[src/rtl/count_seq_ctrl.sv]
// count_seq_ctrl: sequencing controller for the up/down display counter.
// Handles start/pause/load, programmable inclusive limits [lo,hi], four
// count modes and a one-cycle terminal-count pulse. Runs on div_clk.
//
// state | meaning
// IDLE  | count parked, waiting for a start edge
// RUN   | stepping once per div_clk edge
// HOLD  | paused, count and dir frozen
// DONE  | one-shot finished, count parked at hi
module count_seq_ctrl #(
  parameter int WIDTH = 4
) (
  input  logic             div_clk,
  input  logic             rst,
  input  logic             start,
  input  logic             pause,
  input  logic [1:0]       mode,
  input  logic [WIDTH-1:0] lo,
  input  logic [WIDTH-1:0] hi,
  input  logic             load,
  input  logic [WIDTH-1:0] load_val,
  output logic [WIDTH-1:0] count,
  output logic             dir,
  output logic             running,
  output logic             done,
  output logic             tc,
  output logic             cfg_err
);

  typedef enum logic [1:0] {
    IDLE = 2'd0,
    RUN  = 2'd1,
    HOLD = 2'd2,
    DONE = 2'd3
  } state_t;

  localparam logic [1:0] MODE_UP   = 2'b00;
  localparam logic [1:0] MODE_DOWN = 2'b01;
  localparam logic [1:0] MODE_PING = 2'b10;
  localparam logic [1:0] MODE_ONE  = 2'b11;

  state_t           state, state_nxt;
  logic             start_q;
  logic             start_p;
  logic             eff_dir;
  logic             out_of_range;
  logic [WIDTH-1:0] step_count;
  logic             step_dir;
  logic             step_tc;
  logic             step_done;
  logic [WIDTH-1:0] count_nxt;
  logic             dir_nxt;
  logic             tc_nxt;

  assign start_p      = start & ~start_q;
  assign cfg_err      = (lo > hi);
  assign running      = (state == RUN);
  assign done         = (state == DONE);
  assign out_of_range = (count < lo) || (count > hi);

  // Mode changes only touch dir when a step is actually taken; ping-pong keeps
  // whatever direction it was already travelling.
  always_comb begin
    case (mode)
      MODE_UP, MODE_ONE: eff_dir = 1'b1;
      MODE_DOWN:         eff_dir = 1'b0;
      default:           eff_dir = dir;
    endcase
  end

  // One counting step from the current count under the current mode.
  always_comb begin
    step_count = count;
    step_dir   = eff_dir;
    step_tc    = 1'b0;
    step_done  = 1'b0;
    if (out_of_range) begin
      // Limits moved underneath us: re-enter at the near limit, no tc.
      step_count = eff_dir ? lo : hi;
    end else begin
      case (mode)
        MODE_UP: begin
          if (count == hi) begin
            step_count = lo;
            step_tc    = 1'b1;
          end else begin
            step_count = count + WIDTH'(1);
          end
        end
        MODE_DOWN: begin
          if (count == lo) begin
            step_count = hi;
            step_tc    = 1'b1;
          end else begin
            step_count = count - WIDTH'(1);
          end
        end
        MODE_PING: begin
          if (lo == hi) begin
            step_tc = 1'b1;
          end else if (eff_dir) begin
            if (count == hi) begin
              step_dir   = 1'b0;
              step_count = hi - WIDTH'(1);
              step_tc    = 1'b1;
            end else begin
              step_count = count + WIDTH'(1);
            end
          end else begin
            if (count == lo) begin
              step_dir   = 1'b1;
              step_count = lo + WIDTH'(1);
              step_tc    = 1'b1;
            end else begin
              step_count = count - WIDTH'(1);
            end
          end
        end
        default: begin
          if (count == hi) begin
            step_done = 1'b1;
            step_tc   = 1'b1;
          end else begin
            step_count = count + WIDTH'(1);
          end
        end
      endcase
    end
  end

  // State register.
  always_ff @(posedge div_clk) begin
    if (!rst) state <= IDLE;
    else      state <= state_nxt;
  end

  // Next-state decode: load, then bad limits, then start, then pause.
  always_comb begin
    state_nxt = state;
    if (load || cfg_err) begin
      state_nxt = IDLE;
    end else begin
      case (state)
        IDLE: if (start_p) state_nxt = RUN;
        RUN: begin
          if (pause)          state_nxt = HOLD;
          else if (step_done) state_nxt = DONE;
        end
        HOLD: if (!pause) state_nxt = RUN;
        default: if (start_p) state_nxt = RUN;
      endcase
    end
  end

  // Output decode: next count, direction and terminal-count pulse.
  always_comb begin
    count_nxt = count;
    dir_nxt   = dir;
    tc_nxt    = 1'b0;
    if (load) begin
      count_nxt = load_val;
      dir_nxt   = (mode != MODE_DOWN);
    end else if (!cfg_err) begin
      case (state)
        IDLE: begin
          if (start_p) begin
            if (mode == MODE_DOWN) begin
              count_nxt = hi;
              dir_nxt   = 1'b0;
            end else begin
              count_nxt = lo;
              dir_nxt   = 1'b1;
            end
          end
        end
        RUN: begin
          if (!pause) begin
            count_nxt = step_count;
            dir_nxt   = step_dir;
            tc_nxt    = step_tc;
          end
        end
        HOLD: ;
        default: begin
          if (start_p) begin
            count_nxt = lo;
            dir_nxt   = 1'b1;
          end
        end
      endcase
    end
  end

  // Registered outputs and the start edge detector.
  always_ff @(posedge div_clk) begin
    if (!rst) begin
      count   <= '0;
      dir     <= 1'b1;
      tc      <= 1'b0;
      start_q <= 1'b0;
    end else begin
      count   <= count_nxt;
      dir     <= dir_nxt;
      tc      <= tc_nxt;
      start_q <= start;
    end
  end

endmodule

[config.mk]
export PLATFORM = asap7
export DESIGN_NAME = count_seq_ctrl
export DESIGN_NICKNAME = d
export VERILOG_FILES = /design/src/rtl/count_seq_ctrl.sv
export SDC_FILE = /design/constraint.sdc
export NUM_CORES = 1
export LEC_CHECK = 0
export BUFFER_PORTS_ARGS = -buffer_cell BUFx2_ASAP7_75t_R
export CORE_ASPECT_RATIO = 0.6
export CORE_MARGIN = 0.75
export CORE_UTILIZATION = 54
export CORNER = BC
export CTS_BUF_LIST = BUFx8_ASAP7_75t_R
export DETAILED_ROUTE_END_ITERATION = 7
export GPL_TIMING_DRIVEN = 0
export PLACE_DENSITY = 0.8
export SETUP_SLACK_MARGIN = 15.0
export SYNTH_ARGS = -nofsm -noshare
export SYNTH_HDL_FRONTEND = slang
export SYNTH_SLANG_ARGS = --single-unit
[constraint.sdc]
# times in ps, capacitances in fF
create_clock -name div_clk -period 231 [get_ports div_clk]
set_clock_uncertainty 5 [all_clocks]
set_input_delay 11.55 -clock div_clk [delete_from_list [all_inputs] [get_ports div_clk]]
set_output_delay 11.55 -clock div_clk [all_outputs]
set_load 5 [all_outputs]
# Yosys cells after proc, flatten, opt, wreduce, memory -nomap -nowiden
# Index checks and enable logic that the tools add are counted.
[op_classes]
add_sub_neg = 4
order_cmp = 3
n_eq_ne = 18
n_mux = 42
bitwise = 4
n_reduce_logical = 13
[ops]
columns = ["op", "n"]
rows = [
  ["$mux 4", 15],
  ["$pmux 4 s3", 2],
  ["$mux 1", 17],
  ["$eq 4x4->1", 3],
  ["$add 4x1->4 const B", 2],
  ["$eq 2x2->1 const B", 4],
  ["$gt 4x4->1", 2],
  ["$mux 2", 4],
  ["$sub 4x1->4 const B", 2],
  ["$ne 7x4->1 const B", 1],
  ["$reduce_and 7->1", 1],
  ["$ne 2x2->1 const B", 3],
  ["$ne 3x3->1 const B", 2],
  ["$reduce_bool 3->1", 2],
  ["$reduce_or 6->1", 1],
  ["$ne 5x5->1 const B", 1],
  ["$reduce_and 5->1", 1],
  ["$eq 2x1->1 const B", 2],
  ["$logic_not 2->1", 2],
  ["$lt 4x4->1", 1],
  ["$pmux 1 s2", 2],
  ["$pmux 2 s2", 1],
  ["$reduce_or 2->1", 2],
  ["$ne 3x2->1 const B", 1],
  ["7 further kinds", 10],
]
[word_totals]
register_bits = 9
inputBits = 19
output_inout_bits = 9
elab_cells = 89

# Logic depth before layout (Yosys ltp)
# Gate-level depths: netlist of the first run.
[logic_depth]
depth_word = 11
ltp_mapped = 9
ltp_nobuf = 7

# Worst setup path after synthesis of the first run
# No wires, ideal clock.
[synth_path]
kind = "register -> register"
start = "register count[1]"
end = "register count[0]"
setup_time_ps = 10.1
t_arrival_ps = 244.3
required_ps = 215.9
slack_ps = -28.4
path_stages_with_launch = 9
n_path_buf = 1
period_less_slack_ps = 259.4
cell_sequence = "DFFHQNx1 > BUFx6f > OA211x2 > OR4x1 > AOI221x1 > AND4x1 > AOI21x1 > OA211x2 > AO33x2"
[synth_between]
elab_chain_len = 10
word_cells_on_any_way = 20
cone_classes = "order compare (2); eq/ne (4); mux (12); reduce/logical (2)"
[synth_lines]
columns = ["item", "line_no", "rtl"]
rows = [
  ["start: declaration", "22", "output logic [WIDTH-1:0] count,"],
  ["start signal: assignment", "202", "count <= count_nxt;"],
  ["$eq 4x4->1, on equally long branches", "--", ""],
  ["$mux 4, on equally long branches", "110, 102", ""],
  ["$mux 4", "101", "end else if (eff_dir) begin"],
  ["$mux 4", "99", "if (lo == hi) begin"],
  ["$pmux 4 s3", "81", "case (mode)"],
  ["$mux 4", "77", "if (out_of_range) begin"],
  ["$mux 4", "177", "if (!pause) begin"],
  ["$pmux 4 s3", "164", "case (state)"],
  ["$mux 4", "163", "end else if (!cfg_err) begin"],
  ["$mux 4", "160", "if (load) begin"],
]
# Several ways; a longest one is shown, not always the timed one. The select of a mux whose other input is x is not followed.
# A chain may end at the register's enable or synchronous reset.

# Worst setup path after layout of the first run
[layout_path]
start = "register count[3]"
end = "register count[0]"
# The elaborated chain is that of the path after synthesis.

==> results by group, run 1 <==
Clock tree
  • Clk root buf: BUFx8
  • CTS clk-pin slew, worst paths: 8 ps
  • CTS max path bufs: 2
  • H-Tree Depth: 1
  • Clock Latency Late Sink: 32 ps
  • Cts bufs inserted: 3
  • Clk sinks: 9
  • CTS tree: built

Critical path
  • Crit path max-delay family: compound AO/OA/AOI/OAI gates
  • Critical path peak fanout: 6
  • Worst Setup End Kind: flop
  • Buffers plus inverters on the worst setup path: 1
  • Slowest cell on the critical path: DFFHQNx1
  • Origin of the critical flop-to-flop path: count[3]$_SDFFE_PN0P_
  • CP startpoint kind: flop
  • Worst path required time: between 200 and 300 ps
  • CP cell instances: BUFx6f -> XNOR2x2 -> OR4x1 -> AOI221x1 -> AND4x1 -> AOI21x1 -> OA211x2 -> AO33x2
  • Worst Setup SP: count[3]$_SDFFE_PN0P_
  • Max stage delay on crit path: 38 ps
  • Worst path arrival time: 274 ps
  • Worst Setup Path Type: flop to flop

Synth
  • Syn_nets: 250
  • Main flop type after synthesis: DFFHQNx1
  • Post-synth top area cell: DFFHQNx1
  • Syn Inst Count: 231
  • Top post-synthesis cells by area: DFFHQNx1 (10%), XOR2x2 (9.3%), AO21x1 (8.1%)
  • Yosys top cell area share: 10.1%
  • Async SR Flop Fraction: 0%
  • #FFs+latches synth: 9
  • Avg Inst Size Synth: 0.112 µm²
  • YS warnings: 1
  • Netlist Area Pre-Place: 25.9 µm²
  • Sequential area share after synthesis: 10.1%
  • Count of cell types in the netlist: 37

Floorplan
  • Initial core utilization: 56.6%
  • Core ar.: 45.7 µm²
  • Chip Width: around 10 µm
  • Die ar.: 71.6 µm²
  • Die height: 6.86 µm
  • Ports: 28
  • FP Rows: 19

Global routing
  • First-pass GRT wire length: 1.09 mm
  • GRT Total Usage: a little under an eighth
  • Congestion Overflow GR: 0
  • Vias in the first global route: roughly 2200
  • Largest net degree at the start of global routing: 11

Timing
  • Setup ws final: -19.1 ps
  • F_max: 4000 MHz
  • Setup violators final: 6
  • RSZ-0062 raised after global routing: yes
  • Worst slew pin tran: roughly 54 ps
  • Fin crit share: 108%
  • WHS: between 1.5 and 2 ps
  • Tmin final: between 200 and 300 ps
  • Hold Vio Cnt, Final: 0
  • Relative slew slack: 83.2%
  • Fin. max-slew vios: 0

Finish
  • Share of post-route cells with drive strength above 1: about 50%
  • Post-layout util: roughly two thirds
  • Nets: 298
  • Area Overhead vs Synth: 21.2%
  • Design Area, Final: between 30 and 40 µm²
  • ANT cells: 0
  • Fillers: between 200 and 300

Place
  • Setup WS pre-CTS: -43.3 ps
  • DP Wirelength: 498 µm
  • Placer congestion estimate: 0.595
  • Quantity of I/O buffers inserted on ports: 22
  • Placed inst area: 28.7 µm²

Detailed routing
  • M3 wire length: 284 µm
  • # DRC: 0
  • DR WL/cell: 2.17 µm
  • M4 wire len: 114 µm
  • Top sig layer: M5
  • Total Wirelength: 687 µm
  • Total number of vias: 2461
  • Vias per cell: 7.79
  • Drt first pass iters: 4
  • Final ANT Viol Nets: 0
  • Wire length on M2: 276 µm
  • Initial DRC count: 68

Pwr
  • Max VDD drop: 4.15 mV
  • LEAKAGE: ~22 nW
  • Overall Power: 0.399 mW
  • Total power per unit cell area: 12700 nW/µm²

Status
  • Violated checks: negative setup slack
  • Run status: complete, but fails checks

Worst hold path
  • HP Class: primary input to flop
  • Worst Hold Launch: rst

Run
  • Maxcap violations: 0
[cell usage in the layout, fill, tap and decap left out, types with 2 or more instances in the layout]
master	instances
BUFx8	3
INVx1	19
BUFx6f	5
AO22x1	4
OR4x1	6
OR3x1	7
OA21x2	7
DFFHQNx1	9
NOR2x1	11
OR2x2	4
NAND2x1	9
AO21x1	23
AO32x1	3
AO221x1	8
AND2x2	15
MAJx2	3
INVx2	3
OAI21x1	6
XOR2x2	15
XNOR2x2	10
NOR3x1	2
BUFx3	22
AOI221x1	3
AND3x1	12
AND4x1	4
OA211x2	9
BUFx2	36
AND5x1	3
AOI21x1	5
[routing by layer]
layer | up-vias | GRT usage [%]
M1 | 930 | -
M2 | 1270 | 31.3
M3 | 243 | 20.8
M4 | 18 | 3.19
M5 | 0 | 2.14
M6 | 0 | 0
M7 | - | 0
[synth_stat cells, types with 4 or more instances]
master    number
OA21x2         7
OR2x2          4
NOR2x1        11
OR4x1          7
AO21x1        24
XNOR2x2       10
BUFx2         16
AND4x1         4
AO221x1        8
AND2x2        16
OAI21x1        6
AO22x1         4
NAND2x1        9
AND3x1        12
OA211x2        9
DFFHQNx1       9
XOR2x2        15
OR3x1          7
AOI21x1        5
INVx1         20
[per-stage QoR]
step / TNS, ps / instances
floorplan: -67.5 / 231
global placement: -193 / 291
detailed placement: -182 / 291
CTS: -36.4 / 309
global route: -105 / 316
finish: -88.5 / 316
[cell type report]
cell class                 instances  area (µm²)  area share (%)
sequential                         9        2.62            8.36
timing repair buffer              43        3.41            10.9
tap                               38        1.11            3.53
inverter                          21       0.962            3.07
clock inverter                     1      0.0437           0.139
buffer                            20        1.87            5.95
clock buffer                       3       0.525            1.67
multi-input combinational        181        20.8            66.4
[where the power goes]
part / switching [mW] / internal, mW
Combinational: 0.118 / 0.130
Clock: 0.0243 / 0.0595
Sequential: 0.00285 / 0.0643
[registers in the layout (all words and copies together), names as in the netlist]
signal   count
dir          1
tc           1
start_q      1
state        2
count        4
[repair_timing]
action / 4_1_cts / 5_1_grt
hold buffers: 2 / 0
hold endpoints to repair: 1 / 0
gates cloned: 0 / 0
setup endpoints to repair: 6 / 6
resized for setup: 8 / 2
setup buffers: 12 / 7
pin swaps: 8 / 8
[path summary, 6_finish.rpt]
| kind | end | slack, ps | cells past startpoint |
|---|---|---|---|
| setup / recovery | count[0]$_SDFFE_PN0P_ | -19 | 8 |
| hold / removal | count[0]$_SDFFE_PN0P_ | 2 | 2 |
| setup reg to reg | count[0]$_SDFFE_PN0P_ | -19 | 8 |
| hold reg to reg | count[2]$_SDFFE_PN0P_ | 61 | 3 |
[logic make-up (layout without fill, tap and decap cells)]
| kind of cell | Yosys count | after routing | share of synthesized area, % |
|---|---|---|---|
| adders and majority gates | 3 | 3 | 1.52 |
| xor gates and xnor gates | 26 | 26 | 16.2 |
| buffers and inverters | 41 | 88 | 9.69 |
| AOI/OAI and AO/OA | 76 | 76 | 35.2 |
| DFF | 9 | 9 | 10.1 |
| and+or+nand+nor | 76 | 76 | 27.3 |
(Power assumes the default switching activity.)
==> inputs of run 2 (changes only) <==
Settings changed: SKIP_CTS_REPAIR_TIMING set to 1.
==> run 2 against run 1 <==
Largest cell class unchanged. First-iteration DRC count is 41% higher. Clock-buffer cell count stayed put. Critical endpoint unchanged. Critical path depth stayed put. Combinational power hardly changed. Sequential power hardly changed. Worst hold slack worse by 0.35 ps. The run still ends with negative setup slack unresolved. Register-to-register slack worse by 4 ps.
==> results by group, run 2 (synthesis gave the netlist of run 1 again) <==
Floorplan
  • Core ar.: 45.7 µm² (unchanged)
  • Chip Width: 10.4 µm (unchanged)
  • Initial core utilization: 56.6% (unchanged)
  • Ports: 28 (unchanged)
  • Die height: 6.86 µm (unchanged)
  • FP Rows: 19 (unchanged)
  • Die ar.: 71.6 µm² (unchanged)

Global routing
  • Vias in the first global route: 2111 (-4.3%)
  • Largest net degree at the start of global routing: 11 (unchanged)
  • First-pass GRT wire length: 1.05 mm (-3.7%)
  • GRT Total Usage: 11.3% (-0.46 points)
  • Congestion Overflow GR: 0 (unchanged)

Place
  • Quantity of I/O buffers inserted on ports: 22 (unchanged)
  • Placer congestion estimate: 0.595 (unchanged)
  • Setup WS pre-CTS: -43.3 ps (unchanged)
  • DP Wirelength: 498 µm (unchanged)

Finish
  • Nets: 297 (-0.34%)
  • Most frequent cells in the layout: BUFx2 (37), AO21x1 (23), BUFx3 (20)
  • Top flop regs: count (4), state (2)
  • ANT cells: 0 (unchanged)
  • Post-layout util: 68.4% (-0.22 points)
  • Largest register FFs: 4 (unchanged)
  • Share of post-route cells with drive strength above 1: 50.2% (-0.18 points)
  • Most common cell after layout, fill and taps aside: BUFx2
  • Most flop-heavy register: count
  • Area Overhead vs Synth: 20.8%

Pwr
  • Cell Int Power: 0.253 mW (-0.20%)
  • Gate power share: 62.0% (about the same)
  • Reg power frac: 16.8% (about the same)
  • Net Sw Power: 0.145 mW (-0.20%)
  • Switching part of the total: 36.4% (about the same)
  • Clock share of power: 21.2% (+0.2 points)
  • Max VDD drop: 4.09 mV (-1.5%)
  • LEAKAGE: 21.6 nW (-0.77%)
  • Total power per unit cell area: 12700 nW/µm² (+0.13%)

Detailed routing
  • Total Wirelength: 685 µm (-0.29%)
  • # DRC: 0 (unchanged)
  • DR WL/cell: 2.17 µm (about the same)
  • Final ANT Viol Nets: 0 (unchanged)
  • Total number of vias: 2504 (+1.7%)
  • Vias per cell: 7.95 (+2.1%)
  • Initial DRC count: 96 (+41%)
  • Drt first pass iters: 4 (unchanged)

Timing
  • Setup ws final: -22.7 ps (-3.64 ps)
  • WHS: 1.62 ps (-0.345 ps)
  • Fin. max-slew vios: 0 (unchanged)
  • Hold Vio Cnt, Final: 0 (unchanged)
  • Tmin final: 254 ps (+3.64 ps)
  • F_max: 3940 MHz (-1.4%)
  • Relative slew slack: 81.5% (-1.6 points)
  • RSZ-0062 raised after global routing: yes
  • Setup violators final: 6 (unchanged)
  • Fin crit share: 110% (+1.6 points)
  • Worst slew pin tran: 59.1 ps (+5.26 ps)

Clock tree
  • H-Tree Depth: 1 (unchanged)
  • CTS tree: built
  • CTS clk-pin slew, worst paths: 8 ps (about the same)
  • Clk sinks: 9 (unchanged)
  • Clk root buf: BUFx8
  • Clock Latency Late Sink: 32 ps (about the same)
  • CTS max path bufs: 2 (unchanged)
  • Cts bufs inserted: 3 (unchanged)

Critical path
  • CP startpoint kind: flop
  • Worst Setup End Kind: flop
  • Worst path required time: 255 ps (about the same)
  • Worst path arrival time: 278 ps (+4 ps)
  • Critical path peak fanout: 6 (unchanged)
  • Worst Reg-to-Reg Cells: 8 (unchanged)
  • Worst Setup Path Type: flop to flop

Worst hold path
  • Hold depth: 2 (unchanged)
  • HP Class: primary input to flop

Run
  • Maxcap violations: 0 (unchanged)

Status
  • Run status: complete, but fails checks
  • Violated checks: negative setup slack
==> run 2: final cells by class <==
class	instances	area (µm²)
tap	38	1.11
clock inverter	1	0.0437
sequential	9	2.62
buffer	20	1.81
multi-input combinational	181	20.8
fill	276	14.4
inverter	21	0.962
clock buffer	3	0.525
timing repair buffer	42	3.37
==> run 2: power groups by stage <==
| stage | Sequential [mW] | Clock, mW | Combinational [mW] |
|---|---|---|---|
| final | 0.0669 | 0.0843 | 0.247 |
| after detailed placement | 0.0689 | 0 | 0.219 |
| after global routing | 0.0670 | 0.0878 | 0.255 |
| after global placement | 0.0690 | 0 | 0.218 |
| after CTS | 0.0676 | 0.0841 | 0.220 |
| after floorplan | 0.0684 | 0 | 0.189 |
==> run 2: worst max-delay path: stages (launching register included) <==
cell and delay (ps):
DFFHQNx1 40, BUFx6f 17, OA211x2 22, OR4x1 33
AOI221x1 30, AND4x1 35, AOI21x1 10, OA211x2 27
AO33x2 29
==> run 2: worst paths after layout <==
kind,startpoint,to,slack [ps]
max reg2reg,count[1]$_SDFFE_PN0P_,count[0]$_SDFFE_PN0P_,-23
min reg2reg,start_q$_SDFF_PN0_,state[0]$_SDFFE_PP0P_,65
min,rst,count[0]$_SDFFE_PN0P_,2
max,count[1]$_SDFFE_PN0P_,count[0]$_SDFFE_PN0P_,-23
==> run 2: routing by layer <==
| metal | GRT usage (%) | wire, µm | vias up |
|---|---|---|---|
| M1 | - | - | 929 |
| M2 | 30.7 | 272 | 1311 |
| M3 | 19.6 | 289 | 244 |
| M4 | 2.91 | 111 | 18 |
| M5 | 2.08 | 11 | 2 |
| M6 | 0 | 0 | 0 |
| M7 | 0 | 0 | - |
==> run 2: per-stage QoR <==
| stage | instance area (µm²) | power, mW | setup TNS, ps | instances |
|---|---|---|---|---|
| 4_1_cts | 29.3 | 0.372 | -165 | 295 |
| 2_1_floorplan | 26.0 | 0.258 | -67.5 | 231 |
| 3_5_place_dp | 28.7 | 0.288 | -182 | 291 |
| 3_3_place_gp | 28.7 | 0.287 | -193 | 291 |
| 5_1_grt | 31.3 | 0.410 | -118 | 315 |
| 6_report | 31.3 | 0.398 | -101 | 315 |
==> inputs of run 3 (changes only) <==
Settings changed: CORE_UTILIZATION 54 to 53, CTS_BUF_LIST BUFx8_ASAP7_75t_R to not set, PLACE_DENSITY 0.8 to 0.79.
==> run 3 against run 2 <==
The flow still finishes with violations (negative setup slack). Sequential power is essentially flat. Total power shrank 9.0%. Utilization shrank 0.38 points. Clock-buffer cell count grew 1. Global-route usage shrank 0.52 points. Non-clock buffer count grew 2. Maximum frequency shrank 0.13%. Clock power shrank 46%. Via count shrank 2.6%. Largest cell class unchanged. Largest power group unchanged.
==> results by group, run 3 (synthesis gave the netlist of run 1 again) <==
Status
  • Run status: complete, but fails checks
  • Violated checks: negative setup slack

Clock tree
  • H-Tree Depth: 1 (unchanged)
  • Clk sinks: 9 (unchanged)
  • Clk root buf: BUFx2
  • Cts bufs inserted: 3 (unchanged)
  • Clock Latency Late Sink: 30 ps (-2 ps)
  • CTS max path bufs: 2 (unchanged)
  • CTS tree: built
  • CTS clk-pin slew, worst paths: 15 ps (+6 ps)

Timing
  • Setup violators final: 5 (-1)
  • Relative slew slack: 80.5% (-0.99 points)
  • TNS Setup: -72.4 ps (+28.2 ps)
  • Tmin final: 254 ps (+0.343 ps)
  • Hold Vio Cnt, Final: 0 (unchanged)
  • Fin crit share: 110% (+0.15 points)
  • Worst slew pin tran: 62.3 ps (+3.17 ps)
  • F_max: 3940 MHz (-0.13%)
  • RSZ-0062 raised after global routing: yes
  • Fin. max-slew vios: 0 (unchanged)
  • Setup ws final: -23.1 ps (-0.342 ps)

Detailed routing
  • Total Wirelength: 663 µm (-3.2%)
  • Final ANT Viol Nets: 0 (unchanged)
  • Total number of vias: 2439 (-2.6%)
  • Drt first pass iters: 4 (unchanged)
  • DR WL/cell: 2.09 µm (-3.8%)
  • Initial DRC count: 88 (-8.3%)
  • Vias per cell: 7.69 (-3.2%)
  • # DRC: 0 (unchanged)

Place
  • Setup WS pre-CTS: -43.1 ps (+0.192 ps)
  • Placed inst area: 28.7 µm² (unchanged)
  • DP Wirelength: 483 µm (-2.9%)
  • Quantity of I/O buffers inserted on ports: 22 (unchanged)
  • Placer congestion estimate: 0.590 (-0.94%)

Finish
  • Area Overhead vs Synth: 20.9% (about the same)
  • ANT cells: 0 (unchanged)
  • Area of the multi-input gates: 20.8 µm² (unchanged)
  • Design Area, Final: 31.3 µm² (about the same)
  • Most flop-heavy register: count
  • Most common cell after layout, fill and taps aside: BUFx2
  • Largest register FFs: 4 (unchanged)
  • Top flop regs: count (4), state (2)
  • Share of post-route cells with drive strength above 1: 50.9% (+0.72 points)
  • Fillers: 282 (+2.2%)
  • Post-layout util: 68.0% (-0.38 points)
  • Most frequent cells in the layout: BUFx2 (41), AO21x1 (23), BUFx3 (20)
  • Reg area: 2.62 µm² (unchanged)
  • Nets: 299 (+0.67%)

Critical path
  • Worst path arrival time: 270 ps (-8 ps)
  • Worst Setup Path Type: flop to flop
  • CP startpoint kind: flop
  • Worst Setup End Kind: flop
  • Critical path peak fanout: 7 (+1)
  • Worst path required time: 247 ps (-8 ps)

Floorplan
  • Core ar.: 46.0 µm² (+0.61%)
  • Initial core utilization: 56.3% (-0.34 points)
  • Chip Width: 10.5 µm (+0.80%)
  • Die ar.: 72.7 µm² (+1.6%)
  • Die height: 6.91 µm (+0.74%)
  • FP Rows: 19 (unchanged)
  • Ports: 28 (unchanged)

Global routing
  • First-pass GRT wire length: 998 µm (-4.9%)
  • Vias in the first global route: 2019 (-4.4%)
  • Congestion Overflow GR: 0 (unchanged)
  • Largest net degree at the start of global routing: 11 (unchanged)
  • GRT Total Usage: 10.8% (-0.52 points)

Pwr
  • Total power per unit cell area: 11600 nW/µm² (-9.0%)
  • Overall Power: 0.362 mW (-9.0%)
  • LEAKAGE: 21.7 nW (+0.55%)
  • Max VDD drop: 3.33 mV (-19%)

Worst hold path
  • HP Class: primary input to flop

Run
  • Maxcap violations: 0 (unchanged)
## run 3: cell count changes in the layout (fill, tap and decap cells not counted)
| cell | delta |
|---|---|
| BUFx2 | +4 |
| BUFx8 | -3 |
| INVx1 | -1 |
| BUFx6f | +2 |
## run 3: through the flow
| stage | std cells | hold WS (ps) |
|---|---|---|
| final | 317 | 3.07 |
| after global routing | 317 | 3.26 |
| after CTS | 295 | -8.78 |
| after detailed placement | 291 | 24.5 |
| after global placement | 291 | 24.3 |
| after floorplan | 231 | 8.70 |
## run 3: where the power goes
| group | switching, mW | internal [mW] | leakage, nW |
|---|---|---|---|
| clock network | 0.0226 | 0.0229 | 0.174 |
| registers | 0.00282 | 0.0638 | 1.43 |
| logic | 0.117 | 0.133 | 20.1 |
| total | 0.142 | 0.220 | 21.7 |
## run 3: cell type report
cell class,count,area share (%)
plain buffers,20,5.92
clock buffers,4,0.932
inverters,21,3.08
multi-input cells,181,66.6
flip-flops and latches,9,8.39
well taps,38,3.54
repair buffers,44,11.6
## run 3: per-layer routing
metal / vias to the layer above / GRT usage (%) / wire length (µm)
M2: 1286 / 30.4 / 269
M1: 932 / - / -
M7: - / 0 / 0
M6: 0 / 0 / 0
M4: 18 / 2.13 / 101
M3: 203 / 17.9 / 282
M5: 0 / 2.30 / 10
## run 3: worst paths after layout
kind,from,end,slack (ps),cells past startpoint
worst max-delay path,count[3]$_SDFFE_PN0P_,count[2]$_SDFFE_PN0P_,-23,8
worst min-delay path,pause,tc$_SDFF_PP0_,3,3
worst max register to register,count[3]$_SDFFE_PN0P_,count[2]$_SDFFE_PN0P_,-23,8
worst min register to register,count[2]$_SDFFE_PN0P_,count[2]$_SDFFE_PN0P_,57,3
## run 3: worst max-delay path: stages, from the launching register on
cell and delay (ps):
DFFHQNx1 40, BUFx6f 17, XOR2x2 28, AND2x4 15, AOI221x1 30, OA211x2 44, OA211x2 27, OA33x2 26
OAI21x1 10
